$ cat src/rtl/serial_subtractor.sv
// Bit-serial WIDTH-bit subtractor: a - b - borrowIn, one bit per clock.
// Start/done handshake; result and borrow-out held until next completion.
module serial_subtractor #(
   parameter int WIDTH = 8
) (
   input  logic             iClk,
   input  logic             iRst_n,
   input  logic             iStart,
   input  logic             iB,
   input  logic [WIDTH-1:0] iData_a,
   input  logic [WIDTH-1:0] iData_b,
   output logic             oBusy,
   output logic             oDone,
   output logic [WIDTH-1:0] oData,
   output logic             oBorrow
);

   localparam int CW = $clog2(WIDTH);
   localparam logic [CW-1:0] LAST = CW'(WIDTH - 1);

   typedef enum logic [1:0] {
      IDLE,
      RUN,
      DONE
   } state_t;

   state_t state;
   state_t stateNext;

   logic [WIDTH-1:0] shA;
   logic [WIDTH-1:0] shB;
   logic [WIDTH-1:0] shR;
   logic             br;
   logic [CW-1:0]    cnt;

   logic d;
   logic brNext;
   logic load;
   logic last;

   always_comb begin
      d      = shA[0] ^ shB[0] ^ br;
      brNext = (~shA[0] & shB[0]) | (~(shA[0] ^ shB[0]) & br);
      last   = (cnt == LAST);
   end

   always_comb begin
      stateNext = state;
      load      = 1'b0;
      unique case (state)
         IDLE: begin
            if (iStart) begin
               stateNext = RUN;
               load      = 1'b1;
            end
         end
         RUN: begin
            if (last) stateNext = DONE;
         end
         DONE: begin
            if (iStart) begin
               stateNext = RUN;
               load      = 1'b1;
            end else begin
               stateNext = IDLE;
            end
         end
         default: stateNext = IDLE;
      endcase
   end

   always_ff @(posedge iClk or negedge iRst_n) begin
      if (!iRst_n) state <= IDLE;
      else         state <= stateNext;
   end

   // Outputs move only on the completion edge; during RUN they hold.
   always_ff @(posedge iClk or negedge iRst_n) begin
      if (!iRst_n) begin
         shA     <= '0;
         shB     <= '0;
         shR     <= '0;
         br      <= 1'b0;
         cnt     <= '0;
         oData   <= '0;
         oBorrow <= 1'b0;
      end else if (load) begin
         shA <= iData_a;
         shB <= iData_b;
         shR <= '0;
         br  <= iB;
         cnt <= '0;
      end else if (state == RUN) begin
         shA <= shA >> 1;
         shB <= shB >> 1;
         shR <= {d, shR[WIDTH-1:1]};
         br  <= brNext;
         cnt <= cnt + 1'b1;
         if (last) begin
            oData   <= {d, shR[WIDTH-1:1]};
            oBorrow <= brNext;
         end
      end
   end

   assign oBusy = (state == RUN);
   assign oDone = (state == DONE);

endmodule

$ cat config.mk
export PLATFORM = ihp-sg13g2
export DESIGN_NAME = serial_subtractor
export DESIGN_NICKNAME = d
export VERILOG_FILES = /design/src/rtl/serial_subtractor.sv
export SDC_FILE = /design/constraint.sdc
export NUM_CORES = 1
export LEC_CHECK = 0
export ABC_AREA = 1
export BUFFER_PORTS_ARGS = -buffer_cell sg13g2_buf_2
export CORE_MARGIN = 17
export CORE_UTILIZATION = 45
export CTS_BUF_LIST = sg13g2_buf_4
export DETAILED_ROUTE_END_ITERATION = 10
export GPL_TIMING_DRIVEN = 0
export HOLD_SLACK_MARGIN = 0.08
export PLACE_DENSITY = 0.72
export SYNTH_ARGS = -nofsm -noshare
export SYNTH_HDL_FRONTEND = slang
export SYNTH_SLANG_ARGS = --single-unit
$ cat constraint.sdc
create_clock -name iClk -period 1.4 [get_ports iClk]
set_input_delay 0.14 -clock iClk [delete_from_list [all_inputs] [get_ports iClk]]
set_output_delay 0.14 -clock iClk [all_outputs]
set_load 0.01 [all_outputs]
Yosys cells after proc, flatten, opt, wreduce, memory -nomap -nowiden

Cells that the tools add are included.
Widths: inputs -> output; s select.

Flip-flop bits (word level): 39
Latch bits: 0
Bits in writable memories: 0
ROM bits: 0
Input port bits: 20
Output and inout port bits: 11
Word-level logic and storage cells: 43
Memories kept: 0

Add/sub/neg operators: 1
Multiply operators: 0
Div/mod/pow operators: 0
Order comparisons: 0
Eq/ne operators: 5
Shift-type cells: 0
Mux-type cells: 16
Bitwise gates (word level): 8
Reductions and logical operators: 5

Operators with widths:

| kind                | number |
|---|---|
| $mux 8              | 6 |
| $mux 3              | 2 |
| $pmux 2 s3          | 1 |
| $mux 1              | 5 |
| $mux 2              | 2 |
| $add 3x1->3 const B | 1 |
| $eq 3x3->1 const B  | 1 |
| $not 1->1           | 3 |
| $reduce_and 3->1    | 1 |
| $and 1x1->1         | 2 |
| $eq 2x1->1 const B  | 1 |
| $eq 2x2->1 const B  | 1 |
| $logic_not 2->1     | 1 |
| $ne 2x1->1 const B  | 1 |
| $ne 2x2->1 const B  | 1 |
| $reduce_and 2->1    | 1 |
| $reduce_bool 2->1   | 1 |
| $reduce_or 2->1     | 1 |
| $xor 1x1->1         | 2 |
| $or 1x1->1          | 1 |

Depth between registers and ports, before layout

Gate-level depths: netlist of the first run.

Depth in word-level cells: 6
Mapped depth: 6
Gate-level depth less buffers: 6

Least setup slack after synthesis of the first run

OpenSTA, ideal clock, no wires.

Path kind: flip-flop to flip-flop
From: reg cnt[0]
To: reg oData[0]
Setup time: 0.120 ns
Arrival time: 0.651 ns
Required time: 1.280 ns
Path slack: 0.629 ns
Stages on the path, launching flop included: 6
Path buffers: 1
Clock period less this slack: 0.771 ns
Cell sequence: dfrbpq_1 > nand3_1 > nor2_2 > buf_8 > nor2_2 > a21oi_2

Longest elaborated chain between the ends: 2

Ends and longest elaborated chain:

| item                       | RTL line | text |
|---|---|---|
| start: declaration         | 34       | `logic [CW-1:0] cnt;` |
| start signal: assignment   | 98       | `cnt <= cnt + 1'b1;` |
| $eq 3x3->1                 | 44       | `last = (cnt == LAST);` |
| $reduce_and 3->1 (no line) | --       |  |
| end signal: assignment     | 100      | `oData <= {d, shR[WIDTH-1:1]};` |
| end: declaration           | 14       | `output logic [WIDTH-1:0] oData,` |

Every way passes these cells.
A chain may end at the register's enable or synchronous reset.

Worst setup path after layout of the first run

From: reg state[0]
To: out oBusy

Longest elaborated chain between the ends: 1

Ends and longest elaborated chain:

| item                     | RTL line | text |
|---|---|---|
| start: declaration       | 27       | `state_t state;` |
| start signal: assignment | 74       | `else state <= stateNext;` |
| $eq 2x1->1               | 106      | `assign oBusy = (state == RUN);` |
| end: declaration         | 12       | `output logic oBusy,` |

Every way passes these cells.

==> out/metrics.cfg, run 1 <==
[drt]
maxUsedRoutingLayer = Metal4
metal2_length_mm = 2.62
routedWlPerCell_um = 22.6
metal4WireLength_um = 33
vias = 1261
drt_wl_total_mm = 5.07
dr.pass1.iters = 3
ant_nets = 0
initialDrtViolationCount = 57
route.metal3.wl_mm = 2.41
drc = 0
routed_via_density = 5.63

[clock_tree]
htree_levels = 3
clk_pin_slew_ns = 0.04
clockRootBuffer = buf_4
cts_tree = done
numClockSinks = 38
cts_resized = 0
insertion_delay_ns = 0.22
clk_path_buf_depth = 2
cts_setup_buffers = 0
cts_buffers = 9

[yosys]
ys_warn_count = 1
yosysUniqueCellTypes = 15
ys_ff_latch = 38
ys_top_cells_by_area = dfrbpq_1 62%, o21ai_1 7.9%, nand2_1 6.6%
syn-num-nets = 188
yosysTopAreaCellShare_pct = 62.5
yosysTopAreaCell = dfrbpq_1
synthFlopType = dfrbpq_1
netlist_area_sq_um = 2980
synth.avg_cell_area_sq_um = 17.7
synth_seq_area_share_pct = 62.5
synthMostInstantiatedCell = dfrbpq_1
yosys-top-cells-count = 38 x dfrbpq_1, 27 x inv_1, 27 x nand2_1
syn_inst = 168

[die]
dieWidth_um = 115
initial_core_util_pct = 46.5
core_sq_um = 6400
taps = 0
die-area_sq_um = 13300
rows = 21
io_pins = 31
die_y_um = 115

[worst_setup_path]
crit_fanout = 8
crit_chain = nand2_2 -> inv_2 -> buf_8 -> buf_1 -> buf_2
cpPeakStageDelay_ns = 0.20
worstRegToRegCells = 8
cp-end-kind = primary output
worstReg2RegStart = state[0]
worstSetupPathType = reg -> out
crit_end = oBusy
start_kind = flip-flop
cpMaxStageDelayCell = dfrbpq_1
crit_path_start = state[0]
worst_ep_required_time_ns = 1.26
r2r_slack_ns = 0.23
r2r-end = shA[6]
crit_arrival_ns = 1.08

[timing]
rsz0062_at_grt = no
hold_viol = 0
fmax_mhz = 820
relSlewSlack_pct = 90.6
final.setup.tns_ns = 0
post-route-period-util_pct = 87.1
setup_viol = 0
slew_viol_final = 0
tightestPinTransition_ns = 0.236
fanout_violations = 0
fin_crit_ns = 1.22
finClkSkew_ns = 0.00467

[power]
leakage_nw = 201
power_density_nw_per_um2 = 1090
max-vdd-ir-drop_v = 0.00807

[grt]
track_usage_pct = 5.64
grt-ovfl-total = 0
grt_pass1_vias = 1364
antenna_found_initial = 0
grt_pass1_wl_mm = 8.24
grt_max_degree = 9

[place]
port-buffer-count = 30
gp_congestion = 0.493
dp_hpwl_mm = 3.78
place_inst = 211
placed_cell_area_sq_um = 3350

[cells_and_area]
drive_above_1_share_pct = 25.4
nets = 244
syn_to_final_growth_pct = 18.1
postLayoutCellArea_sq_um = 3520
antenna_cells = 0
finalNonFillerCells = 224

[outcome]
outcome = finished clean

[worst_hold_path]
hold_path.class = in -> reg

[job]
cap_violations = 0

-- routing by layer --
metal   GRT usage, %  up-vias
Metal1             -      689
Metal2          13.7      562
Metal3          9.36       10
Metal4             0        0
Metal5             0        -
-- kinds of logic after synthesis --
logic type / after synthesis / share of synthesized area, %
AO/OA/AOI/OAI: 47 / 15.3
flip-flops: 38 / 62.5
buffers and inverters: 36 / 9.44
AND/OR/NAND/NOR: 47 / 12.7
-- what timing repair did --
action                                  CTS  global route
endpoints found under the setup margin    0             0
hold endpoints to repair                  2             0
hold buffers                              2             0
-- where the power goes --
group | total [mW] | switching (mW) | internal [mW]
combinational | 1.05 | 0.602 | 0.447
sequential | 2.28 | 0.158 | 2.13
clock | 0.487 | 0.247 | 0.240
total | 3.82 | 1.01 | 2.81
-- placed cells by master (no fill, tap or decap), types with 6 or more instances in the layout --
master and instances:
nand2_2 6, inv_1 29, buf_2 32, buf_4 9
a22oi_1 14, nand2_1 27, a21oi_1 6, o21ai_1 26
dfrbpq_1 38, buf_1 13, nor2_1 7
-- critical path: cells and delay by family (launching register included) --
kind	cells	cell delay (ns)
buffers and inverters	4	0.55
flip-flops	1	0.20
AND/OR/NAND/NOR	1	0.11
-- final cells by class --
class | count | area, sq um
Buffer | 6 | 112
Clock buffer | 9 | 131
Clock inverter | 2 | 10.9
Fill cell | 354 | 2880
Inverter | 30 | 169
Multi-Input combinational cell | 94 | 836
Sequential cell | 38 | 1860
Timing Repair Buffer | 45 | 399
-- stage by stage --
| stage | worst slack (ns) | power (mW) | util (%) | hold slack, ns |
|---|---|---|---|---|
| 4_1_cts | 0.160 | 3.85 | 55.0 | 0.103 |
| 2_1_floorplan | 0.629 | 2.98 | - | 0.237 |
| 3_3_place_gp | 0.530 | 3.28 | 50.8 | 0.276 |
| 5_1_grt | 0.0834 | 4.04 | 55.0 | 0.0966 |
| 6_report | 0.181 | 3.82 | 55.0 | 0.110 |
| 3_5_place_dp | 0.229 | 3.35 | 52.3 | 0.281 |
-- how the worst min path moves through the flow --
| stage | start | to | slack (ns) | depth (start not counted) |
|---|---|---|---|---|
| after CTS | iData_a[1] | shA[1] | 0.10 | 3 |
| after global routing | iData_b[5] | shB[5] | 0.1 | 3 |
| after detailed placement | shR[6] | shR[5] | 0.28 | 2 |
| after global placement | shR[3] | shR[2] | 0.28 | 2 |
| after floorplan | iRst_n | br | 0.24 | 0 |
| final | iData_b[6] | shB[6] | 0.11 | 3 |
-- registers in the layout, summed over array words and instances, names as in the netlist --
signal,flops
oData,8
state,2
shA,8
br,1
cnt,3
shR,7
oBorrow,1
shB,8
(Power assumes the default switching activity.)
==> inputs of run 2 (changes only) <==
- ABC_AREA: 1 -> default
- PLACE_DENSITY: 0.72 -> 0.73
- clock period: 1.4 -> 1.48 ns (I/O delays scaled with it)
==> run 2 against run 1 <==
Global-route usage fell by 0.23 points. Sequential share of layout area rose by 2.0 points. Design area fell by 3.6%. Worst setup slack got worse by 0.043 ns. Via count fell by 7.0%. Critical path depth rose by 1. Flip-flop and latch count did not move. Sequential power fell by 4%.
==> out/metrics.cfg, run 2 <==
[outcome]
outcome = finished clean

[yosys]
ys_warn_count = 1
synthFlopType = dfrbpq_1
synth.avg_cell_area_sq_um = 20.7
syn_inst = 139
syn-num-nets = 159
yosysTopAreaCellShare_pct = 64.8
ys_ff_latch = 38
synth_seq_area_share_pct = 64.8
yosys-top-cells-count = 38 x dfrbpq_1, 32 x nand2_1, 24 x a22oi_1
yosysTopAreaCell = dfrbpq_1
ys_top_cells_by_area = dfrbpq_1 65%, a22oi_1 9.1%, nand2_1 8.1%
synthMostInstantiatedCell = dfrbpq_1
yosysUniqueCellTypes = 20
netlist_area_sq_um = 2880

[timing]
hold_viol = 0
fanout_violations = 0
fmax_mhz = 745
slew_viol_final = 0
setup_viol = 0
relSlewSlack_pct = 90.7
post-route-period-util_pct = 90.7
tightestPinTransition_ns = 0.234
finClkSkew_ns = 0.00433
rsz0062_at_grt = no
final.setup.tns_ns = 0
fin_crit_ns = 1.34
fin_ws_ns = 0.138
holdWs_ns = 0.109

[cells_and_area]
antenna_cells = 0
final_common_cell = dfrbpq_1
layout_common_cells = 38 x dfrbpq_1, 34 x buf_2, 32 x nand2_1
syn_to_final_growth_pct = 18.0
nets = 214
drive_above_1_share_pct = 25.3
postLayoutCellArea_sq_um = 3390
top_regs = oData (8), shA (8), shB (8)

[clock_tree]
cts_tree = done
hold_buffers = 0
htree_levels = 3
numClockSinks = 38
clk_pin_slew_ns = 0.04
insertion_delay_ns = 0.23
cts_buffers = 9
clk_path_buf_depth = 2
clockRootBuffer = buf_4

[worst_setup_path]
cp-end-kind = primary output
timing.critical_path.mode_cell = buf_2
cpPeakStageDelay_ns = 0.21
worstReg2RegStart = state[0]
worst_ep_required_time_ns = 1.33
crit_chain = nor2b_1 -> buf_4 -> buf_2 -> buf_2 -> buf_1 -> buf_2
crit_fanout = 8
worstSetupPathType = reg -> out
start_kind = flip-flop
crit_arrival_ns = 1.19
cpMaxStageDelayCell = dfrbpq_1
crit_path_start = state[0]

[die]
rows = 20
initial_core_util_pct = 48.0
taps = 0
io_pins = 31
dieWidth_um = 114
die_y_um = 114
core_sq_um = 5990
die-area_sq_um = 13000

[place]
gp_congestion = 0.493
dp_hpwl_mm = 3.57
pre_cts_ws_ns = 0.208
port-buffer-count = 30
placed_cell_area_sq_um = 3250

[drt]
initialDrtViolationCount = 24
drt_wl_total_mm = 4.67
dr.pass1.iters = 4
routedWlPerCell_um = 24.1
route.metal3.wl_mm = 2.22
drc = 0
metal4WireLength_um = 85
ant_nets = 0
vias = 1173
metal2_length_mm = 2.37
routed_via_density = 6.05

[job]
cap_violations = 0

[power]
p_sw_share_pct = 23.5
leakage_nw = 181
power_density_nw_per_um2 = 1040
power_frac_seq_pct = 62.1
p_int_mw = 2.70
pwr-share-comb_pct = 25.1
switchingPower_mw = 0.831
power_mw = 3.53
max-vdd-ir-drop_v = 0.00495
power_frac_clock_pct = 12.8

[grt]
antenna_found_initial = 0
grt_pass1_wl_mm = 7.39
grt-ovfl-total = 0
grt_max_degree = 9
track_usage_pct = 5.41
grt_pass1_vias = 1237

[worst_hold_path]
hp-start = iData_b[5]
hold_path.class = in -> reg

==> run 2: final cells by class <==
class / instances / area, sq um
Buffer: 8 / 111
Clock buffer: 9 / 131
Clock inverter: 2 / 10.9
Fill cell: 325 / 2590
Inverter: 10 / 54.4
Multi-Input combinational cell: 83 / 849
Sequential cell: 38 / 1860
Timing Repair Buffer: 44 / 376
==> run 2: logic make-up (layout without fill, tap and decap cells) <==
| kind of cell | count (synthesis) | in the layout | synth area share, % |
|---|---|---|---|
| and+or+nand+nor | 43 | 43 | 11.7 |
| DFF | 38 | 38 | 64.8 |
| AOI/OAI and AO/OA | 27 | 27 | 10.1 |
| buffers and inverters | 18 | 73 | 5.74 |
| muxes | 9 | 9 | 5.68 |
| xor gates and xnor gates | 4 | 4 | 2.02 |
==> run 2: worst max-delay path, delay by kind of cell (launching register included) <==
family,cells,cell delay [ns]
flip-flops,1,0.21
AND/OR/NAND/NOR,1,0.12
buffers and inverters,5,0.63
==> run 2: worst paths after layout <==
kind                                to  slack, ns  cells after the start
worst max register to register  shB[3]       0.26                      8
worst max-delay path             oBusy       0.14                      6
min in group asynchronous       shB[7]       0.20                      2
worst min register to register  shB[1]       0.29                      2
max in group asynchronous       cnt[2]       0.73                      4
worst min-delay path            shB[5]       0.11                      3
==> run 2: power groups by stage <==
stage          logic [mW]  clock network [mW]  registers (mW)
3_3_place_gp        0.824                   0            2.19
4_1_cts             0.893               0.464            2.20
5_1_grt             0.993               0.496            2.23
2_1_floorplan       0.597                   0            2.19
3_5_place_dp        0.886                   0            2.21
6_report            0.887               0.453            2.19
==> run 2: timing repair <==
action                                  in CTS  in global routing
endpoints found under the setup margin       0                  1
endpoints found under the hold margin        0                  0
setup buffers                                0                  0
resized for setup                            0                  1
==> run 2: routing by layer <==
layer	up-vias	part of all wire, %	GRT usage (%)
Metal5	-	0	0
Metal4	0	1.8	0
Metal3	16	47	9.41
Metal2	541	51	12.6
Metal1	616	-	-
==> run 2: stage by stage <==
stage               cells  utilization (%)
floorplan             139                -
global placement      169             52.6
detailed placement    183             54.3
CTS                   194             56.6
global route          194             56.7
finish                194             56.7
==> inputs of run 3 (changes only) <==
- RECOVER_POWER: default -> 25
==> run 3 against run 2 <==
Register-to-register slack about the same. Clock power about the same. Flip-flop and latch count unchanged. Clock skew about the same. Utilization down 0.21 points. Critical path depth unchanged. Combinational power down 1%. Routed wire length up 0.45%. Sequential share of layout area up 0.21 points. Sequential power about the same. Final cell count unchanged. Largest cell class unchanged. Highest routed layer is now Metal5.
==> out/metrics.cfg, run 3 (synthesis results as in run 2) <==
[die]
dieWidth_um = 114
core_sq_um = 5990
io_pins = 31
rows = 20
taps = 0
die_y_um = 114
die-area_sq_um = 13000
initial_core_util_pct = 48.0

[worst_setup_path]
r2r-end = shB[3]
start_kind = flip-flop
crit_arrival_ns = 1.20
cp-end-kind = primary output
worstSetupPathType = reg -> out
crit_end = oBusy
crit_path_start = state[0]
crit_fanout = 8
worstRegToRegCells = 8
worstReg2RegStart = state[0]
worst_ep_required_time_ns = 1.33
r2r_slack_ns = 0.26

[grt]
grt_pass1_wl_mm = 7.39
grt_pass1_vias = 1237
use_metal4_pct = 0
grtUsagemetal3_pct = 9.41
top_usage_layer = Metal2
grt_max_degree = 9
antenna_found_initial = 0
track_usage_pct = 5.41
metal2_usage_pct = 12.6
grt-ovfl-total = 0

[power]
leakage_nw = 180
max-vdd-ir-drop_v = 0.00492
power_density_nw_per_um2 = 1040
power_mw = 3.52

[place]
placed_cell_area_sq_um = 3250
dp_hpwl_mm = 3.57
pre_cts_ws_ns = 0.208
gp_congestion = 0.493
place_inst = 183
port-buffer-count = 30

[cells_and_area]
multiInputGateArea_sq_um = 849
antenna_cells = 0
finalNonFillerCells = 194
drive_above_1_share_pct = 21.6
postLayoutCellArea_sq_um = 3380
nets = 214
finish.utilization_pct = 56.5
top_regs = oData (8), shA (8), shB (8)
nFillCells = 331
layout_common_cells = 38 x dfrbpq_1, 32 x nand2_1, 27 x buf_2
final_common_cell = dfrbpq_1
syn_to_final_growth_pct = 17.5
seq_area_sq_um = 1860

[timing]
fin_ws_ns = 0.136
fmax_mhz = 744
fin_crit_ns = 1.34
finClkSkew_ns = 0.00431
fanout_violations = 0
rsz0062_at_grt = no
slew_viol_final = 0
post-route-period-util_pct = 90.8
relSlewSlack_pct = 90.6
final.setup.tns_ns = 0
tightestPinTransition_ns = 0.236
holdWs_ns = 0.112
setup_viol = 0
hold_viol = 0

[drt]
dr.pass1.iters = 4
initialDrtViolationCount = 30
drc = 0
vias = 1145
routed_via_density = 5.90
ant_nets = 0
drt_wl_total_mm = 4.69
routedWlPerCell_um = 24.2

[clock_tree]
hold_buffers = 0
cts_tree = done
cts_buffers = 9
numClockSinks = 38
insertion_delay_ns = 0.22
clk_pin_slew_ns = 0.04
clockRootBuffer = buf_4
htree_levels = 3
clk_path_buf_depth = 2
cts_setup_buffers = 0

[outcome]
outcome = finished clean

[job]
cap_violations = 0

[worst_hold_path]
hold_path.class = in -> reg
whs_path_depth = 3

-- run 3: cell types whose count changed in the layout (fill, tap and decap cells not counted) --
cell / previous run / this run
buf_1: 14 / 21
buf_2: 34 / 27
-- run 3: layer usage --
| metal | routed length, um | vias up |
|---|---|---|
| Metal1 | - | 615 |
| Metal2 | 2460 | 518 |
| Metal3 | 2170 | 9 |
| Metal4 | 15 | 3 |
| Metal5 | 45 | - |
-- run 3: worst min-delay path by stage --
stage,startpoint,end,slack [ns]
final,iData_b[5],shB[5],0.11
after global routing,iData_a[4],shA[4],0.09
after CTS,iData_b[5],shB[5],0.1
after detailed placement,shA[1],shA[1],0.28
after global placement,shB[2],shB[2],0.28
after floorplan,iRst_n,br,0.25
-- run 3: where the power goes --
part | switching [mW] | internal (mW) | total, mW
Sequential | 0.170 | 2.02 | 2.19
Combinational | 0.434 | 0.440 | 0.874
Clock | 0.226 | 0.227 | 0.453
-- run 3: worst max-delay path: stages (launching register included) --
cell and delay [ns]:
dfrbpq_1 0.21, nor2b_1 0.12, buf_4 0.10, buf_2 0.12, buf_2 0.11, buf_1 0.17
buf_2 0.13
-- run 3: repair_timing --
action                                  CTS  global route
endpoints found under the setup margin    0             1
gates resized for setup                   0             1
hold endpoints to repair                  0             0
-- run 3: layout make-up --
class | instances | area share [%]
buffer | 8 | 3.27
clock buffer | 9 | 3.86
clock inverter | 2 | 0.322
inverter | 10 | 1.61
multi-input combinational | 83 | 25.1
sequential | 38 | 55.1
timing repair buffer | 44 | 10.7
